### src/rtl/alarm_ctrl.sv
// alarm_ctrl: alarm-clock alarm controller on the 1 Hz divided clock.
//
// Holds an editable BCD alarm time and rings when the current time matches it.
// RING lasts RING_SECS cycles with a blinking indicator. A snooze request during
// RING parks the alarm in SNOOZE for SNOOZE_SECS cycles and then rings again, up
// to MAX_SNOOZE times per alarm event.
//
// Ports:
//   div_clk, rst_n                    1 Hz tick, asynchronous active-low reset
//   alarm_on, set_en                  alarm enable switch, alarm-edit mode (levels)
//   sel_pulse, inc_pulse              edit controls: next field, increment field
//   stop_pulse, snooze_pulse          cancel ringing/snooze, request snooze
//   hourH..secL                       current time, BCD digits
//   alarm_hourH..alarm_secL           stored alarm time, BCD digits, registered
//   field_sel                         field being edited: 0 hour, 1 minute, 2 second
//   ringing, snoozing                 FSM state flags
//   alarm_led                         active-low indicator (blinks while ringing)
module alarm_ctrl #(
    parameter int RING_SECS   = 10,
    parameter int SNOOZE_SECS = 60,
    parameter int MAX_SNOOZE  = 3
) (
    input  logic       div_clk,
    input  logic       rst_n,
    input  logic       alarm_on,
    input  logic       set_en,
    input  logic       sel_pulse,
    input  logic       inc_pulse,
    input  logic       stop_pulse,
    input  logic       snooze_pulse,
    input  logic [3:0] hourH,
    input  logic [3:0] hourL,
    input  logic [3:0] minH,
    input  logic [3:0] minL,
    input  logic [3:0] secH,
    input  logic [3:0] secL,
    output logic [3:0] alarm_hourH,
    output logic [3:0] alarm_hourL,
    output logic [3:0] alarm_minH,
    output logic [3:0] alarm_minL,
    output logic [3:0] alarm_secH,
    output logic [3:0] alarm_secL,
    output logic [1:0] field_sel,
    output logic       ringing,
    output logic       snoozing,
    output logic       alarm_led
);

    // Widths cover the largest value each counter can hold; the guard keeps
    // MAX_SNOOZE = 0 from producing a zero-width vector.
    localparam int RW = $clog2(RING_SECS + 1);
    localparam int DW = $clog2(SNOOZE_SECS + 1);
    localparam int SW = (MAX_SNOOZE < 1) ? 1 : $clog2(MAX_SNOOZE + 1);

    localparam logic [RW-1:0] RING_LAST   = RW'(RING_SECS - 1);
    localparam logic [DW-1:0] SNOOZE_LOAD = DW'(SNOOZE_SECS - 1);
    localparam logic [SW-1:0] SNOOZE_MAX  = SW'(MAX_SNOOZE);

    typedef enum logic [1:0] {
        IDLE   = 2'd0,
        RING   = 2'd1,
        SNOOZE = 2'd2
    } state_t;

    state_t        state, state_nx;
    logic [RW-1:0] ring_cnt, ring_cnt_nx;
    logic [SW-1:0] snooze_cnt, snooze_cnt_nx;
    logic [DW-1:0] delay_cnt, delay_cnt_nx;
    logic          match;
    logic          abort_req;

    // Two-digit BCD increment that wraps to 00 after {hi_max, lo_max}.
    function automatic logic [7:0] bcd_inc(input logic [3:0] hi, input logic [3:0] lo,
                                           input logic [3:0] hi_max, input logic [3:0] lo_max);
        logic [7:0] r;
        if (hi == hi_max && lo == lo_max) begin
            r = 8'h00;
        end else if (lo == 4'd9) begin
            r = {hi + 4'd1, 4'd0};
        end else begin
            r = {hi, lo + 4'd1};
        end
        return r;
    endfunction

    // Alarm-time editing. The increment uses the field selected before this
    // cycle's sel_pulse takes effect; leaving edit mode returns to the hour field.
    always_ff @(posedge div_clk or negedge rst_n) begin
        if (!rst_n) begin
            alarm_hourH <= 4'd0;
            alarm_hourL <= 4'd7;
            alarm_minH  <= 4'd0;
            alarm_minL  <= 4'd0;
            alarm_secH  <= 4'd0;
            alarm_secL  <= 4'd0;
            field_sel   <= 2'd0;
        end else if (set_en) begin
            if (inc_pulse) begin
                case (field_sel)
                    2'd0:    {alarm_hourH, alarm_hourL} <= bcd_inc(alarm_hourH, alarm_hourL, 4'd2, 4'd3);
                    2'd1:    {alarm_minH, alarm_minL}   <= bcd_inc(alarm_minH, alarm_minL, 4'd5, 4'd9);
                    2'd2:    {alarm_secH, alarm_secL}   <= bcd_inc(alarm_secH, alarm_secL, 4'd5, 4'd9);
                    default: begin end
                endcase
            end
            if (sel_pulse) begin
                field_sel <= (field_sel == 2'd2) ? 2'd0 : field_sel + 2'd1;
            end
        end else begin
            field_sel <= 2'd0;
        end
    end

    // Match is suppressed while editing or disabled, so a half-edited alarm
    // time can never trigger.
    always_comb begin
        match = alarm_on && !set_en &&
                hourH == alarm_hourH && hourL == alarm_hourL &&
                minH  == alarm_minH  && minL  == alarm_minL  &&
                secH  == alarm_secH  && secL  == alarm_secL;
        abort_req = !alarm_on || set_en;
    end

    // State and counter registers.
    always_ff @(posedge div_clk or negedge rst_n) begin
        if (!rst_n) begin
            state      <= IDLE;
            ring_cnt   <= '0;
            snooze_cnt <= '0;
            delay_cnt  <= '0;
        end else begin
            state      <= state_nx;
            ring_cnt   <= ring_cnt_nx;
            snooze_cnt <= snooze_cnt_nx;
            delay_cnt  <= delay_cnt_nx;
        end
    end

    // Next-state logic. Order of tests inside RING/SNOOZE encodes the priority:
    // disable/edit, then stop, then snooze, then timeout. A snooze request past
    // the limit falls through to the normal ring count.
    always_comb begin
        state_nx      = state;
        ring_cnt_nx   = ring_cnt;
        snooze_cnt_nx = snooze_cnt;
        delay_cnt_nx  = delay_cnt;
        case (state)
            IDLE: begin
                if (match) begin
                    state_nx      = RING;
                    ring_cnt_nx   = '0;
                    snooze_cnt_nx = '0;
                end
            end
            RING: begin
                if (abort_req || stop_pulse) begin
                    state_nx = IDLE;
                end else if (snooze_pulse && snooze_cnt < SNOOZE_MAX) begin
                    state_nx      = SNOOZE;
                    snooze_cnt_nx = snooze_cnt + SW'(1);
                    delay_cnt_nx  = SNOOZE_LOAD;
                end else if (ring_cnt == RING_LAST) begin
                    state_nx = IDLE;
                end else begin
                    ring_cnt_nx = ring_cnt + RW'(1);
                end
            end
            SNOOZE: begin
                if (abort_req || stop_pulse) begin
                    state_nx = IDLE;
                end else if (delay_cnt == '0) begin
                    state_nx    = RING;
                    ring_cnt_nx = '0;
                end else begin
                    delay_cnt_nx = delay_cnt - DW'(1);
                end
            end
            default: begin
                state_nx = IDLE;
            end
        endcase
    end

    // Outputs decoded from registered state. The LED blink follows the ring
    // counter's LSB so it starts lit (low) on every entry into RING.
    always_comb begin
        ringing   = (state == RING);
        snoozing  = (state == SNOOZE);
        alarm_led = (state == RING) ? ring_cnt[0] : 1'b1;
    end

endmodule

### config.mk
export PLATFORM = ihp-sg13g2
export DESIGN_NAME = alarm_ctrl
export DESIGN_NICKNAME = d
export VERILOG_FILES = /design/src/rtl/alarm_ctrl.sv
export SDC_FILE = /design/constraint.sdc
export NUM_CORES = 1
export LEC_CHECK = 0
export BUFFER_PORTS_ARGS = -buffer_cell sg13g2_buf_2
export CORE_MARGIN = 25
export CORE_UTILIZATION = 49
export CTS_CLUSTER_DIAMETER = 40
export DETAILED_ROUTE_END_ITERATION = 12
export PLACE_DENSITY_LB_ADDON = 0.2
export SLEW_MARGIN = 25
export SYNTH_ARGS = -nofsm -noshare
export SYNTH_HDL_FRONTEND = slang
export SYNTH_SLANG_ARGS = --single-unit
### constraint.sdc
create_clock -name div_clk -period 1.2 [get_ports div_clk]
set_input_delay 0.36 -clock div_clk [delete_from_list [all_inputs] [get_ports div_clk]]
set_output_delay 0.36 -clock div_clk [all_outputs]
set_load 0.01 [all_outputs]
# After elaboration in Yosys (flattened, before gate mapping)
# Index checks and enable logic that the tools add are counted.
# totals
inputBits	32
register_bits	40
word_cells	118
# classes
reduce_logical	34
n_eq_ne	29
order_cmp	1
add_sub_neg	10
muxes	33
# op_table
operator	count
two-way mux 8 bit	6
adder 4 x 1 -> 4 bit, second input constant	7
== test 4 bit	6
two-way mux 2 bit	12
two-way mux 4 bit	6
two-way mux 6 bit	4
== test 4 bit, second input constant	4
AND reduction 4 bit	4
inequality test 2 bit, second input constant	6
case mux 4 bit (3 select lines)	1
case mux 6 bit (2 select lines)	1
AND reduction 3 bit	4
logical AND 1 bit	11
nonzero test 2 bit	5
== test 4 x 2 -> 1 bit, second input constant	2
== test 4 x 3 -> 1 bit, second input constant	2
AND reduction 7 bit	1
zero test 6 bit	1
inequality test 2 x 1 -> 1 bit, second input constant	3
case mux 2 bit (3 select lines)	1
subtractor 6 x 1 -> 6 bit, second input constant	1
AND reduction 5 bit	1
adder 2 x 1 -> 2 bit, second input constant	2
== test 2 x 1 -> 1 bit, second input constant	2
10 further kinds	14

# Logic depth before layout (Yosys ltp)
# Gate-level depths: netlist (run 1).
# logic_depth
depth_word	10
ltp_mapped	7

# Worst setup path before layout (run 1)
# No wires, ideal clock.
# synth_path
path_type	input -> register
from	input port inc_pulse
to	register alarm_secH[3]
path_stages	6
slack_ns	-0.127
arrival_time_ns	1.203
setup_ns	0.124
required_ns	1.076
path_cell_list	nand2_1 -> or4_2 -> nor4_1 -> and2_1 -> nand3_1 -> xnor2_1
# synth_between
elab_chain_cells	1
# synth_rtl
item	line_no	source
start, declared	28	input logic inc_pulse,
AND reduction 4 bit (no source line)	n/a	
end signal, assigned	102	2'd2: {alarm_secH, alarm_secL} <= bcd_inc(alarm_secH, alarm_secL, 4'd5, 4'd9);
end, declared	41	output logic [3:0] alarm_secH,
# Every way passes these cells.
# A chain may end at the register's enable or synchronous reset.

# Final worst setup path (run 1)
# Ends and elaborated chain as after synthesis.

==> results of run 1 <==
[final cells by class]
type	count	area, um2	area share
multi-input cells	200	2150	0.383
clock buffers	16	181	0.0323
repair buffers	139	1160	0.207
flip-flops and latches	40	1980	0.353
inverters	24	142	0.0252
[placed cells by master (no fill, tap or decap), drive strengths merged, types with 7 or more instances in the layout]
| master | synthesis | routed |
|---|---|---|
| xnor2 | 20 | 20 |
| buf | 3 | 155 |
| nand3 | 9 | 9 |
| o21ai | 24 | 24 |
| nor3 | 13 | 13 |
| a21o | 8 | 8 |
| dfrbpq | 40 | 40 |
| a21oi | 14 | 14 |
| nor2 | 16 | 16 |
| nand4 | 7 | 7 |
| nand2b | 8 | 8 |
| nand2 | 14 | 14 |
| nor2b | 26 | 26 |
| and2 | 10 | 10 |
| inv | 24 | 24 |
| nor4 | 9 | 9 |
[repair_timing]
item                       in CTS  in global routing
setup buffers                   2                 11
hold endpoints to repair        0                  0
resized for setup               3                 30
setup endpoints to repair       7                 16
pin swaps                       3                 20
[flip-flops by register name, indices dropped and copies added, names as in the netlist, 4 cells and up]
| register | flops |
|---|---|
| delay_cnt | 6 |
| alarm_hourH | 4 |
| alarm_hourL | 4 |
| alarm_minH | 4 |
| alarm_minL | 4 |
| alarm_secH | 4 |
| alarm_secL | 4 |
| ring_cnt | 4 |
[cell usage after synthesis, types with 7 or more instances]
master,n
dfrbpq_1,40
nor2b_1,25
inv_1,24
o21ai_1,24
xnor2_1,20
nor2_1,16
a21oi_1,14
nand2_1,14
nor3_1,12
and2_1,9
nand3_1,9
a21o_1,8
nand2b_1,8
nor4_1,8
nand4_1,7
[kinds of logic after synthesis]
family / after synthesis / share of synthesized area
simple gates: 121 / 0.269
compound gates: 50 / 0.117
flops: 40 / 0.469
buf+inv: 27 / 0.0390
xor+xnor: 23 / 0.0798
mux: 6 / 0.0269
[worst min path at each step]
stage / start / to / cells past startpoint
finish: delay_cnt[4]$_DFFE_PN0P_ / delay_cnt[4]$_DFFE_PN0P_ / 1
floorplan: delay_cnt[5]$_DFFE_PN0P_ / delay_cnt[5]$_DFFE_PN0P_ / 2
detailed placement: delay_cnt[5]$_DFFE_PN0P_ / delay_cnt[5]$_DFFE_PN0P_ / 2
global placement: delay_cnt[5]$_DFFE_PN0P_ / delay_cnt[5]$_DFFE_PN0P_ / 2
global route: delay_cnt[5]$_DFFE_PN0P_ / delay_cnt[5]$_DFFE_PN0P_ / 2
CTS: delay_cnt[5]$_DFFE_PN0P_ / delay_cnt[5]$_DFFE_PN0P_ / 2
[critical path, cell delays in order]
cell and delay (ns):
buf_2 0.06, nand2_2 0.05, or4_2 0.26, nor4_2 0.17, and2_2 0.16, nand3_1 0.10
xnor2_1 0.10
[per-stage QoR]
step	hold slack, ns	utilization
after floorplan	0.269	-
after global placement	0.282	0.627
after detailed placement	0.290	0.627
after CTS	0.302	0.652
after global routing	0.327	0.676
final	0.307	0.676
[power groups by stage]
stage | logic (mW) | clock network (mW) | registers, mW
6_report | 1.22 | 0.668 | 2.27
4_1_cts | 1.19 | 0.676 | 2.25
3_5_place_dp | 1.19 | 0 | 2.27
2_1_floorplan | 0.557 | 0 | 2.38
3_3_place_gp | 1.17 | 0 | 2.27
5_1_grt | 1.37 | 0.729 | 2.30
[layer usage]
layer | wire, um | part of all wire | global-route usage | vias to the layer above
Metal1 | - | - | - | 1241
Metal2 | 5000 | 0.54 | 0.166 | 973
Metal3 | 4060 | 0.44 | 0.100 | 43
Metal4 | 259 | 0.028 | 0 | 0
Metal5 | 0 | 0 | 0 | -
==> impl_metrics.yaml, run 1 <==
status:
  outcome: "complete, no violations"
run:
  maxCapViolations: 0
die:
  io_pins: 61
  die_w_um: 142
  coreArea_um2: 8320
  taps: 0
  die-area_um2: 20300
  dieHeight_um: 142
  initial_utilization: 0.503
  row_count: 24
place:
  place_ws_ns: -0.254
  dp_cells: 391
  dpl.hpwl_um: 7440
  placed_area_um2: 5220
  routabilityCongestion: 0.524
  io_buffers: 60
global_route:
  grt_first_pass_wirelength_um: 14200
  grt.overflow.total: 0
  grt_pass1_vias: 2290
  grt_max_degree: 9
  grt_use_total: 0.0647
  antenna_found_initial: 0
synthesis:
  synth_flop_cell: "dfrbpq_1"
  synth.avg_cell_area_um2: 15.7
  synth_top_area_frac: 0.469
  synth_cell_types: 30
  ys_top_cells_by_area: "dfrbpq_1, xnor2_1, nor2b_1, o21ai_1, inv_1"
  yosysTopAreaCell: "dfrbpq_1"
  syn_inst: 267
  yosysWarnings: 1
  ys_ff_latch: 40
  synth_seq_area_share: 0.469
  syn_area_um2: 4180
  synthesis.nets: 299
cells_and_area:
  drive_above_1_share: 0.277
  nFillCells: 434
  fin_area_um2: 5620
  final_cells: 419
  num-nets-final: 446
  syn_to_final_growth_pct: 34.4
  n_antenna_cell: 0
route:
  ant_nets: 0
  wl_per_cell_um: 22.2
  route.detailed.drc: 0
  drtIter0Drc: 163
  totalWireLength_um: 9320
  drt_first_pass_iters: 4
  viasPerCell: 5.39
  via_count: 2257
power_and_ir_drop:
  vdd_drop_max_uv: 8480
  total_power_mw: 4.16
  powerDensity_nw_per_um2: 741
  seq_power_share: 0.545
  p_int_mw: 3.08
  power.switching_mw: 1.09
  pwr-share-clk: 0.160
  leakagePower_nw: 199
  pwr-share-comb: 0.294
  switching_share: 0.261
clocking:
  clk-insertion-delay-late_ns: 0.23
  clock_tree.buffer_depth: 2
  clkTransAtPathRegs_ns: 0.04
  htree_levels: 3
  clock-root-buffer: "buf_4"
  clock_sinks: 40
  holdBufCountCts: 0
  cts_buffers: 9
  cts_tree: "built"
sta:
  rsz0062_at_grt: "true"
  setup_viol: 0
  period_share: 0.953
  fin_skew_ns: 0.0108
  tightest_slew_ns: 0.313
  fin_ws_ns: 0.0568
  slew_headroom: 0.875
  drv_fanout: 0
  min_period_ns: 1.14
  tns_ns: 0
  maxClockFrequency_mhz: 875
  slew_viol_final: 0
  hold_viol: 0
setup_path:
  r2r-end: "ring_cnt[3]$_DFFE_PN0P_"
  cp_data_required_time_ns: 1.31
  startpoint_type: "input port"
  r2r_slack_ns: 0.06
  endpoint: "alarm_secH[3]$_DFFE_PN0P_"
  critPathKind: "in -> reg"
  arrival_ns: 1.26
  rr_worst_depth: 7
  worstReg2RegStart: "alarm_hourH[2]$_DFFE_PN0P_"
  crit_start: "inc_pulse"
  end_kind: "flip-flop"
  cp_max_fo: 4
worst_hold_path:
  min_path_type: "reg -> reg"
Note: power is estimated with default switching activity, not from simulation.
==> inputs of run 2 (changes only) <==
--- a/config.mk
+++ b/config.mk
@@ -7,7 +7,7 @@
 export LEC_CHECK = 0
 export BUFFER_PORTS_ARGS = -buffer_cell sg13g2_buf_2
 export CORE_MARGIN = 25
-export CORE_UTILIZATION = 49
+export CORE_UTILIZATION = 43
 export CTS_CLUSTER_DIAMETER = 40
 export DETAILED_ROUTE_END_ITERATION = 12
 export PLACE_DENSITY_LB_ADDON = 0.2
==> run 2 against run 1 <==
  * Critical endpoint is now alarm_minH[3]$_DFFE_PN0P_
  * Via count shrank 2.0%
  * The run now ends with setup timing unresolved
  * Cell area grew 0.71%
  * Critical path type is now reg -> reg
  * Sequential share of layout area shrank 0.38 points
  * Combinational power is essentially flat
  * Clock power shrank 2%
  * Non-clock buffer count grew 5
  * Core utilization shrank 6.4 points
  * Register-to-register slack lost 0.06 ns
  * Sequential power is essentially flat
  * Largest power group unchanged
  * Global-route usage shrank 0.47 points
  * Critical path depth is the same
==> impl_metrics.yaml, run 2 (synthesis gave the netlist of run 1 again) <==
clocking:
  clock-root-buffer: "buf_4"
  htree_levels: 3
  clock_sinks: 40
  clock_tree.buffer_depth: 2
  clk-insertion-delay-late_ns: 0.23
  cts_tree: "built"
  cts_buffers: 9
  clkTransAtPathRegs_ns: 0.05
setup_path:
  startpoint_type: "flip-flop"
  end_kind: "flip-flop"
  cp_data_required_time_ns: 1.31
  r2r-end: "alarm_minH[3]$_DFFE_PN0P_"
  rr_worst_depth: 7
  worstReg2RegStart: "field_sel[0]$_DFFE_PN0P_"
  endpoint: "alarm_minH[3]$_DFFE_PN0P_"
  critPathKind: "reg -> reg"
  r2r_slack_ns: -0.002
  cp_max_fo: 4
  arrival_ns: 1.31
  crit_start: "field_sel[0]$_DFFE_PN0P_"
global_route:
  metal2_usage: 0.157
  grt_first_pass_wirelength_um: 14600
  gr-usage-metal3: 0.0909
  grt.overflow.total: 0
  antenna_found_initial: 0
  grt-busiest-layer: "Metal2"
  grt_use_total: 0.0601
  use_metal4: 0
  grt_pass1_vias: 2313
  grt_max_degree: 9
place:
  dpl.hpwl_um: 7540
  routabilityCongestion: 0.538
  placed_area_um2: 5210
  io_buffers: 60
route:
  ant_nets: 0
  route.detailed.drc: 0
  wl_per_cell_um: 22.0
  via_count: 2212
  drt_first_pass_iters: 4
  totalWireLength_um: 9320
  drtIter0Drc: 109
  viasPerCell: 5.22
worst_hold_path:
  min_path_type: "reg -> reg"
  min_path_cells: 1
die:
  dieHeight_um: 149
  die_w_um: 149
  initial_utilization: 0.452
  die-area_um2: 22100
  io_pins: 61
  taps: 0
  row_count: 25
  coreArea_um2: 9250
sta:
  slew_viol_final: 0
  min_period_ns: 1.20
  fin_ws_ns: -0.00194
  drv_fanout: 0
  tightest_slew_ns: 0.235
  maxClockFrequency_mhz: 832
  rsz0062_at_grt: "true"
  slew_headroom: 0.906
  fin_skew_ns: 0.00815
  setup_viol: 1
  period_share: 1.00
  hold_viol: 0
cells_and_area:
  top_register: "delay_cnt"
  largest_register_ff_count: 6
  final_cell_mix: "buf_1, buf_2, dfrbpq_1"
  drive_above_1_share: 0.259
  num-nets-final: 451
  final_common_cell: "buf_1"
  syn_to_final_growth_pct: 35.3
  n_antenna_cell: 0
  fin_area_um2: 5660
status:
  violations: "setup timing"
  outcome: "complete, but fails checks"
run:
  maxCapViolations: 0
power_and_ir_drop:
  vdd_drop_max_uv: 7290
  powerDensity_nw_per_um2: 734
  leakagePower_nw: 252
  total_power_mw: 4.15
[run 2: changes by cell type in the layout (fill, tap and decap cells not counted), moves of 2 or more]
cell,change
dfrbpq_1,+4
dfrbpq_2,-4
buf_1,+3
nor4_1,+3
nor4_2,-3
nor2b_1,+2
nor2b_2,-2
[run 2: layer usage]
layer,share of wire,wire length (um),vias up
Metal1,-,-,1254
Metal2,0.56,5240,938
Metal3,0.43,3970,20
Metal4,0.011,101,0
Metal5,0,0,-
[run 2: per-stage QoR]
| stage | worst slack, ns | setup TNS [ns] | utilization | std cells | hold WS, ns |
|---|---|---|---|---|---|
| floorplan | -0.0274 | -0.105 | - | 267 | 0.269 |
| global placement | -0.271 | -4.12 | 0.564 | 391 | 0.285 |
| detailed placement | -0.260 | -4.46 | 0.564 | 391 | 0.292 |
| CTS | -0.0427 | -0.0705 | 0.595 | 412 | 0.302 |
| global route | -0.128 | -0.807 | 0.612 | 424 | 0.316 |
| finish | -0.00194 | -0.00194 | 0.612 | 424 | 0.301 |
[run 2: timing repair]
item / CTS / global route
resized for setup: 11 / 17
endpoints found under the setup margin: 13 / 24
hold buffers: 0 / 0
pin swaps: 12 / 11
setup buffers: 5 / 13
[run 2: power breakdown]
part | internal, mW | total (mW) | switching (mW)
registers | 2.15 | 2.26 | 0.113
clock network | 0.340 | 0.654 | 0.314
logic | 0.591 | 1.24 | 0.644
[run 2: worst min path at each step]
| stage | startpoint | to |
|---|---|---|
| global route | alarm_secH[0]$_DFFE_PN0P_ | alarm_secH[0]$_DFFE_PN0P_ |
| global placement | delay_cnt[3]$_DFFE_PN0P_ | delay_cnt[3]$_DFFE_PN0P_ |
| finish | alarm_secH[0]$_DFFE_PN0P_ | alarm_secH[0]$_DFFE_PN0P_ |
| detailed placement | delay_cnt[3]$_DFFE_PN0P_ | delay_cnt[3]$_DFFE_PN0P_ |
| floorplan | delay_cnt[5]$_DFFE_PN0P_ | delay_cnt[5]$_DFFE_PN0P_ |
| CTS | alarm_secH[0]$_DFFE_PN0P_ | alarm_secH[0]$_DFFE_PN0P_ |
[run 2: worst max-delay path, cell delays in order (launching register included)]
cell      delay (ns)
dfrbpq_2        0.19
nor2b_2         0.12
nand4_1         0.16
buf_4           0.13
nor4_2          0.11
and2_2          0.16
nand3_1         0.10
xnor2_1         0.11
[run 2: cell type report]
class | count | area [um2]
Timing Repair Buffer | 144 | 1240
Fill cell | 518 | 3590
Multi-Input combinational cell | 200 | 2120
Sequential cell | 40 | 1970
Inverter | 24 | 138
Clock buffer | 16 | 181
==> inputs of run 3 (changes only) <==
--- a/config.mk
+++ b/config.mk
@@ -6,6 +6,7 @@
 export NUM_CORES = 1
 export LEC_CHECK = 0
 export BUFFER_PORTS_ARGS = -buffer_cell sg13g2_buf_2
+export CORE_ASPECT_RATIO = 1.75
 export CORE_MARGIN = 25
 export CORE_UTILIZATION = 43
 export CTS_CLUSTER_DIAMETER = 40
==> run 3 against run 2 <==
  * The run still ends with setup timing unresolved
  * Die area grew 1.8%
  * First-iteration DRC count is 40% higher
  * Count of clock-buffer cells in the layout unchanged
  * Worst hold slack better by 0.0036 ns
  * Global-route usage shrank 0.070 points
  * Critical endpoint is now ring_cnt[1]$_DFFE_PN0P_
  * Highest routed layer is now Metal5
==> impl_metrics.yaml, run 3 (synthesis gave the netlist of run 1 again) <==
route:
  wl_per_cell_um: 22.7
  via_count: 2320
  route.detailed.drc: 0
  ant_nets: 0
  totalWireLength_um: 9800
  drt_first_pass_iters: 4
  drtIter0Drc: 153
  viasPerCell: 5.38
global_route:
  antenna_found_initial: 0
  grt.overflow.total: 0
  grt_pass1_vias: 2233
  grt_use_total: 0.0594
  grt_max_degree: 9
  grt_first_pass_wirelength_um: 14700
cells_and_area:
  fin_area_um2: 5650
  drive_above_1_share: 0.246
  top_register: "delay_cnt"
  n_antenna_cell: 0
  final_cell_mix: "buf_1, buf_2, dfrbpq_1"
  num-nets-final: 458
  largest_register_ff_count: 6
  syn_to_final_growth_pct: 35.1
  final_common_cell: "buf_1"
  nFillCells: 567
sta:
  drv_fanout: 0
  maxClockFrequency_mhz: 818
  fin_ws_ns: -0.0232
  fin_skew_ns: 0.00414
  rsz0062_at_grt: "true"
  setup_viol: 4
  min_period_ns: 1.22
  tightest_slew_ns: 0.233
  hold_viol: 0
  period_share: 1.02
  whs_ns: 0.304
  slew_viol_final: 0
  tns_ns: -0.0582
  slew_headroom: 0.907
setup_path:
  startpoint_type: "flip-flop"
  arrival_ns: 1.33
  cp_data_required_time_ns: 1.31
  end_kind: "flip-flop"
  r2r_slack_ns: -0.02
  crit_buf_inv: 0
  worstReg2RegStart: "alarm_minL[0]$_DFFE_PN0P_"
  r2r-end: "ring_cnt[1]$_DFFE_PN0P_"
  critPathKind: "reg -> reg"
  path_delay_family: "simple AND/OR/NAND/NOR gates"
  crit_chain: "xnor2_1, nand4_1, nor3_2, and2_1, a22oi_1, a21o_1"
  cp_max_fo: 5
  critPathSlowestCell: "dfrbpq_2"
  rr_worst_depth: 6
  slowest_delay_ns: 0.20
power_and_ir_drop:
  pwr-share-comb: 0.298
  leakagePower_nw: 263
  vdd_drop_max_uv: 13700
  power.switching_mw: 1.07
  pwr-share-clk: 0.156
  powerDensity_nw_per_um2: 735
  switching_share: 0.258
  p_int_mw: 3.08
  seq_power_share: 0.546
worst_hold_path:
  min_path_type: "reg -> reg"
  min-delay-start: "delay_cnt[5]$_DFFE_PN0P_"
  min_path_cells: 2
  hold-path-endpoint: "delay_cnt[5]$_DFFE_PN0P_"
place:
  io_buffers: 60
  routabilityCongestion: 0.504
  placed_area_um2: 5270
  dpl.hpwl_um: 8060
die:
  die-area_um2: 22500
  die_w_um: 125
  row_count: 34
  coreArea_um2: 9500
  taps: 0
  io_pins: 61
  dieHeight_um: 180
  initial_utilization: 0.440
clocking:
  cts_buffers: 9
  clock_sinks: 40
  clock_tree.buffer_depth: 2
  clock-root-buffer: "buf_4"
  htree_levels: 3
  cts_tree: "built"
  clkTransAtPathRegs_ns: 0.04
  clk-insertion-delay-late_ns: 0.22
run:
  maxCapViolations: 0
status:
  outcome: "complete, but fails checks"
  violations: "setup timing"
-- run 3: cell count changes in the layout (fill, tap and decap cells not counted), moves of 2 or more --
cell,before,now
buf_1,79,85
buf_2,67,72
inv_1,20,23
inv_2,4,1
buf_4,12,10
dfrbpq_1,32,34
dfrbpq_2,8,6
nor4_1,6,4
nor4_2,3,5
-- run 3: layout make-up --
type / instances / area (um2) / share of cell area
Clock buffer: 16 / 181 / 0.0321
Inverter: 24 / 132 / 0.0235
Timing Repair Buffer: 151 / 1230 / 0.218
Sequential cell: 40 / 1970 / 0.349
Multi-Input combinational cell: 200 / 2130 / 0.377
-- run 3: how the worst max path moves through the flow --
stage / endpoint / start / cells past startpoint
finish: ring_cnt[1]$_DFFE_PN0P_ / alarm_minL[0]$_DFFE_PN0P_ / 6
global route: ring_cnt[1]$_DFFE_PN0P_ / alarm_minL[0]$_DFFE_PN0P_ / 6
CTS: ring_cnt[3]$_DFFE_PN0P_ / alarm_minL[0]$_DFFE_PN0P_ / 6
detailed placement: ring_cnt[0]$_DFFE_PN0P_ / minL[0] / 7
global placement: ring_cnt[0]$_DFFE_PN0P_ / minL[0] / 7
floorplan: ring_cnt[0]$_DFFE_PN0P_ / secL[0] / 6
-- run 3: timing repair --
item / in CTS / in global routing
setup endpoints to repair: 12 / 17
hold buffers: 0 / 0
pin swaps: 9 / 13
setup buffers: 6 / 12
resized for setup: 13 / 5
-- run 3: through the flow --
stage / worst slack [ns] / util / std cells / power (mW)
2_1_floorplan: -0.0274 / - / 267 / 2.94
3_3_place_gp: -0.253 / 0.555 / 398 / 3.46
3_5_place_dp: -0.268 / 0.555 / 398 / 3.48
4_1_cts: 0.00168 / 0.583 / 419 / 4.17
5_1_grt: -0.142 / 0.595 / 431 / 4.38
6_report: -0.0232 / 0.595 / 431 / 4.15
-- run 3: per-layer routing --
layer	wire, um	vias up	part of all wire	track usage
Metal5	41	-	0.0042	0
Metal2	6020	1000	0.61	0.172
Metal3	3430	45	0.35	0.0765
Metal1	-	1270	-	-
Metal4	308	5	0.031	0
-- run 3: tightest hold or removal path, stage by stage, from the launching register on --
cell,delay [ns]
dfrbpq_1,0.18
o21ai_1,0.05
o21ai_1,0.04
-- run 3: power by group through the flow --
| stage | Sequential, mW | Clock [mW] | Combinational [mW] |
|---|---|---|---|
| 6_report | 2.27 | 0.649 | 1.24 |
| 5_1_grt | 2.29 | 0.714 | 1.37 |
| 4_1_cts | 2.27 | 0.670 | 1.23 |
| 3_5_place_dp | 2.28 | 0 | 1.20 |
| 3_3_place_gp | 2.28 | 0 | 1.18 |
| 2_1_floorplan | 2.38 | 0 | 0.557 |
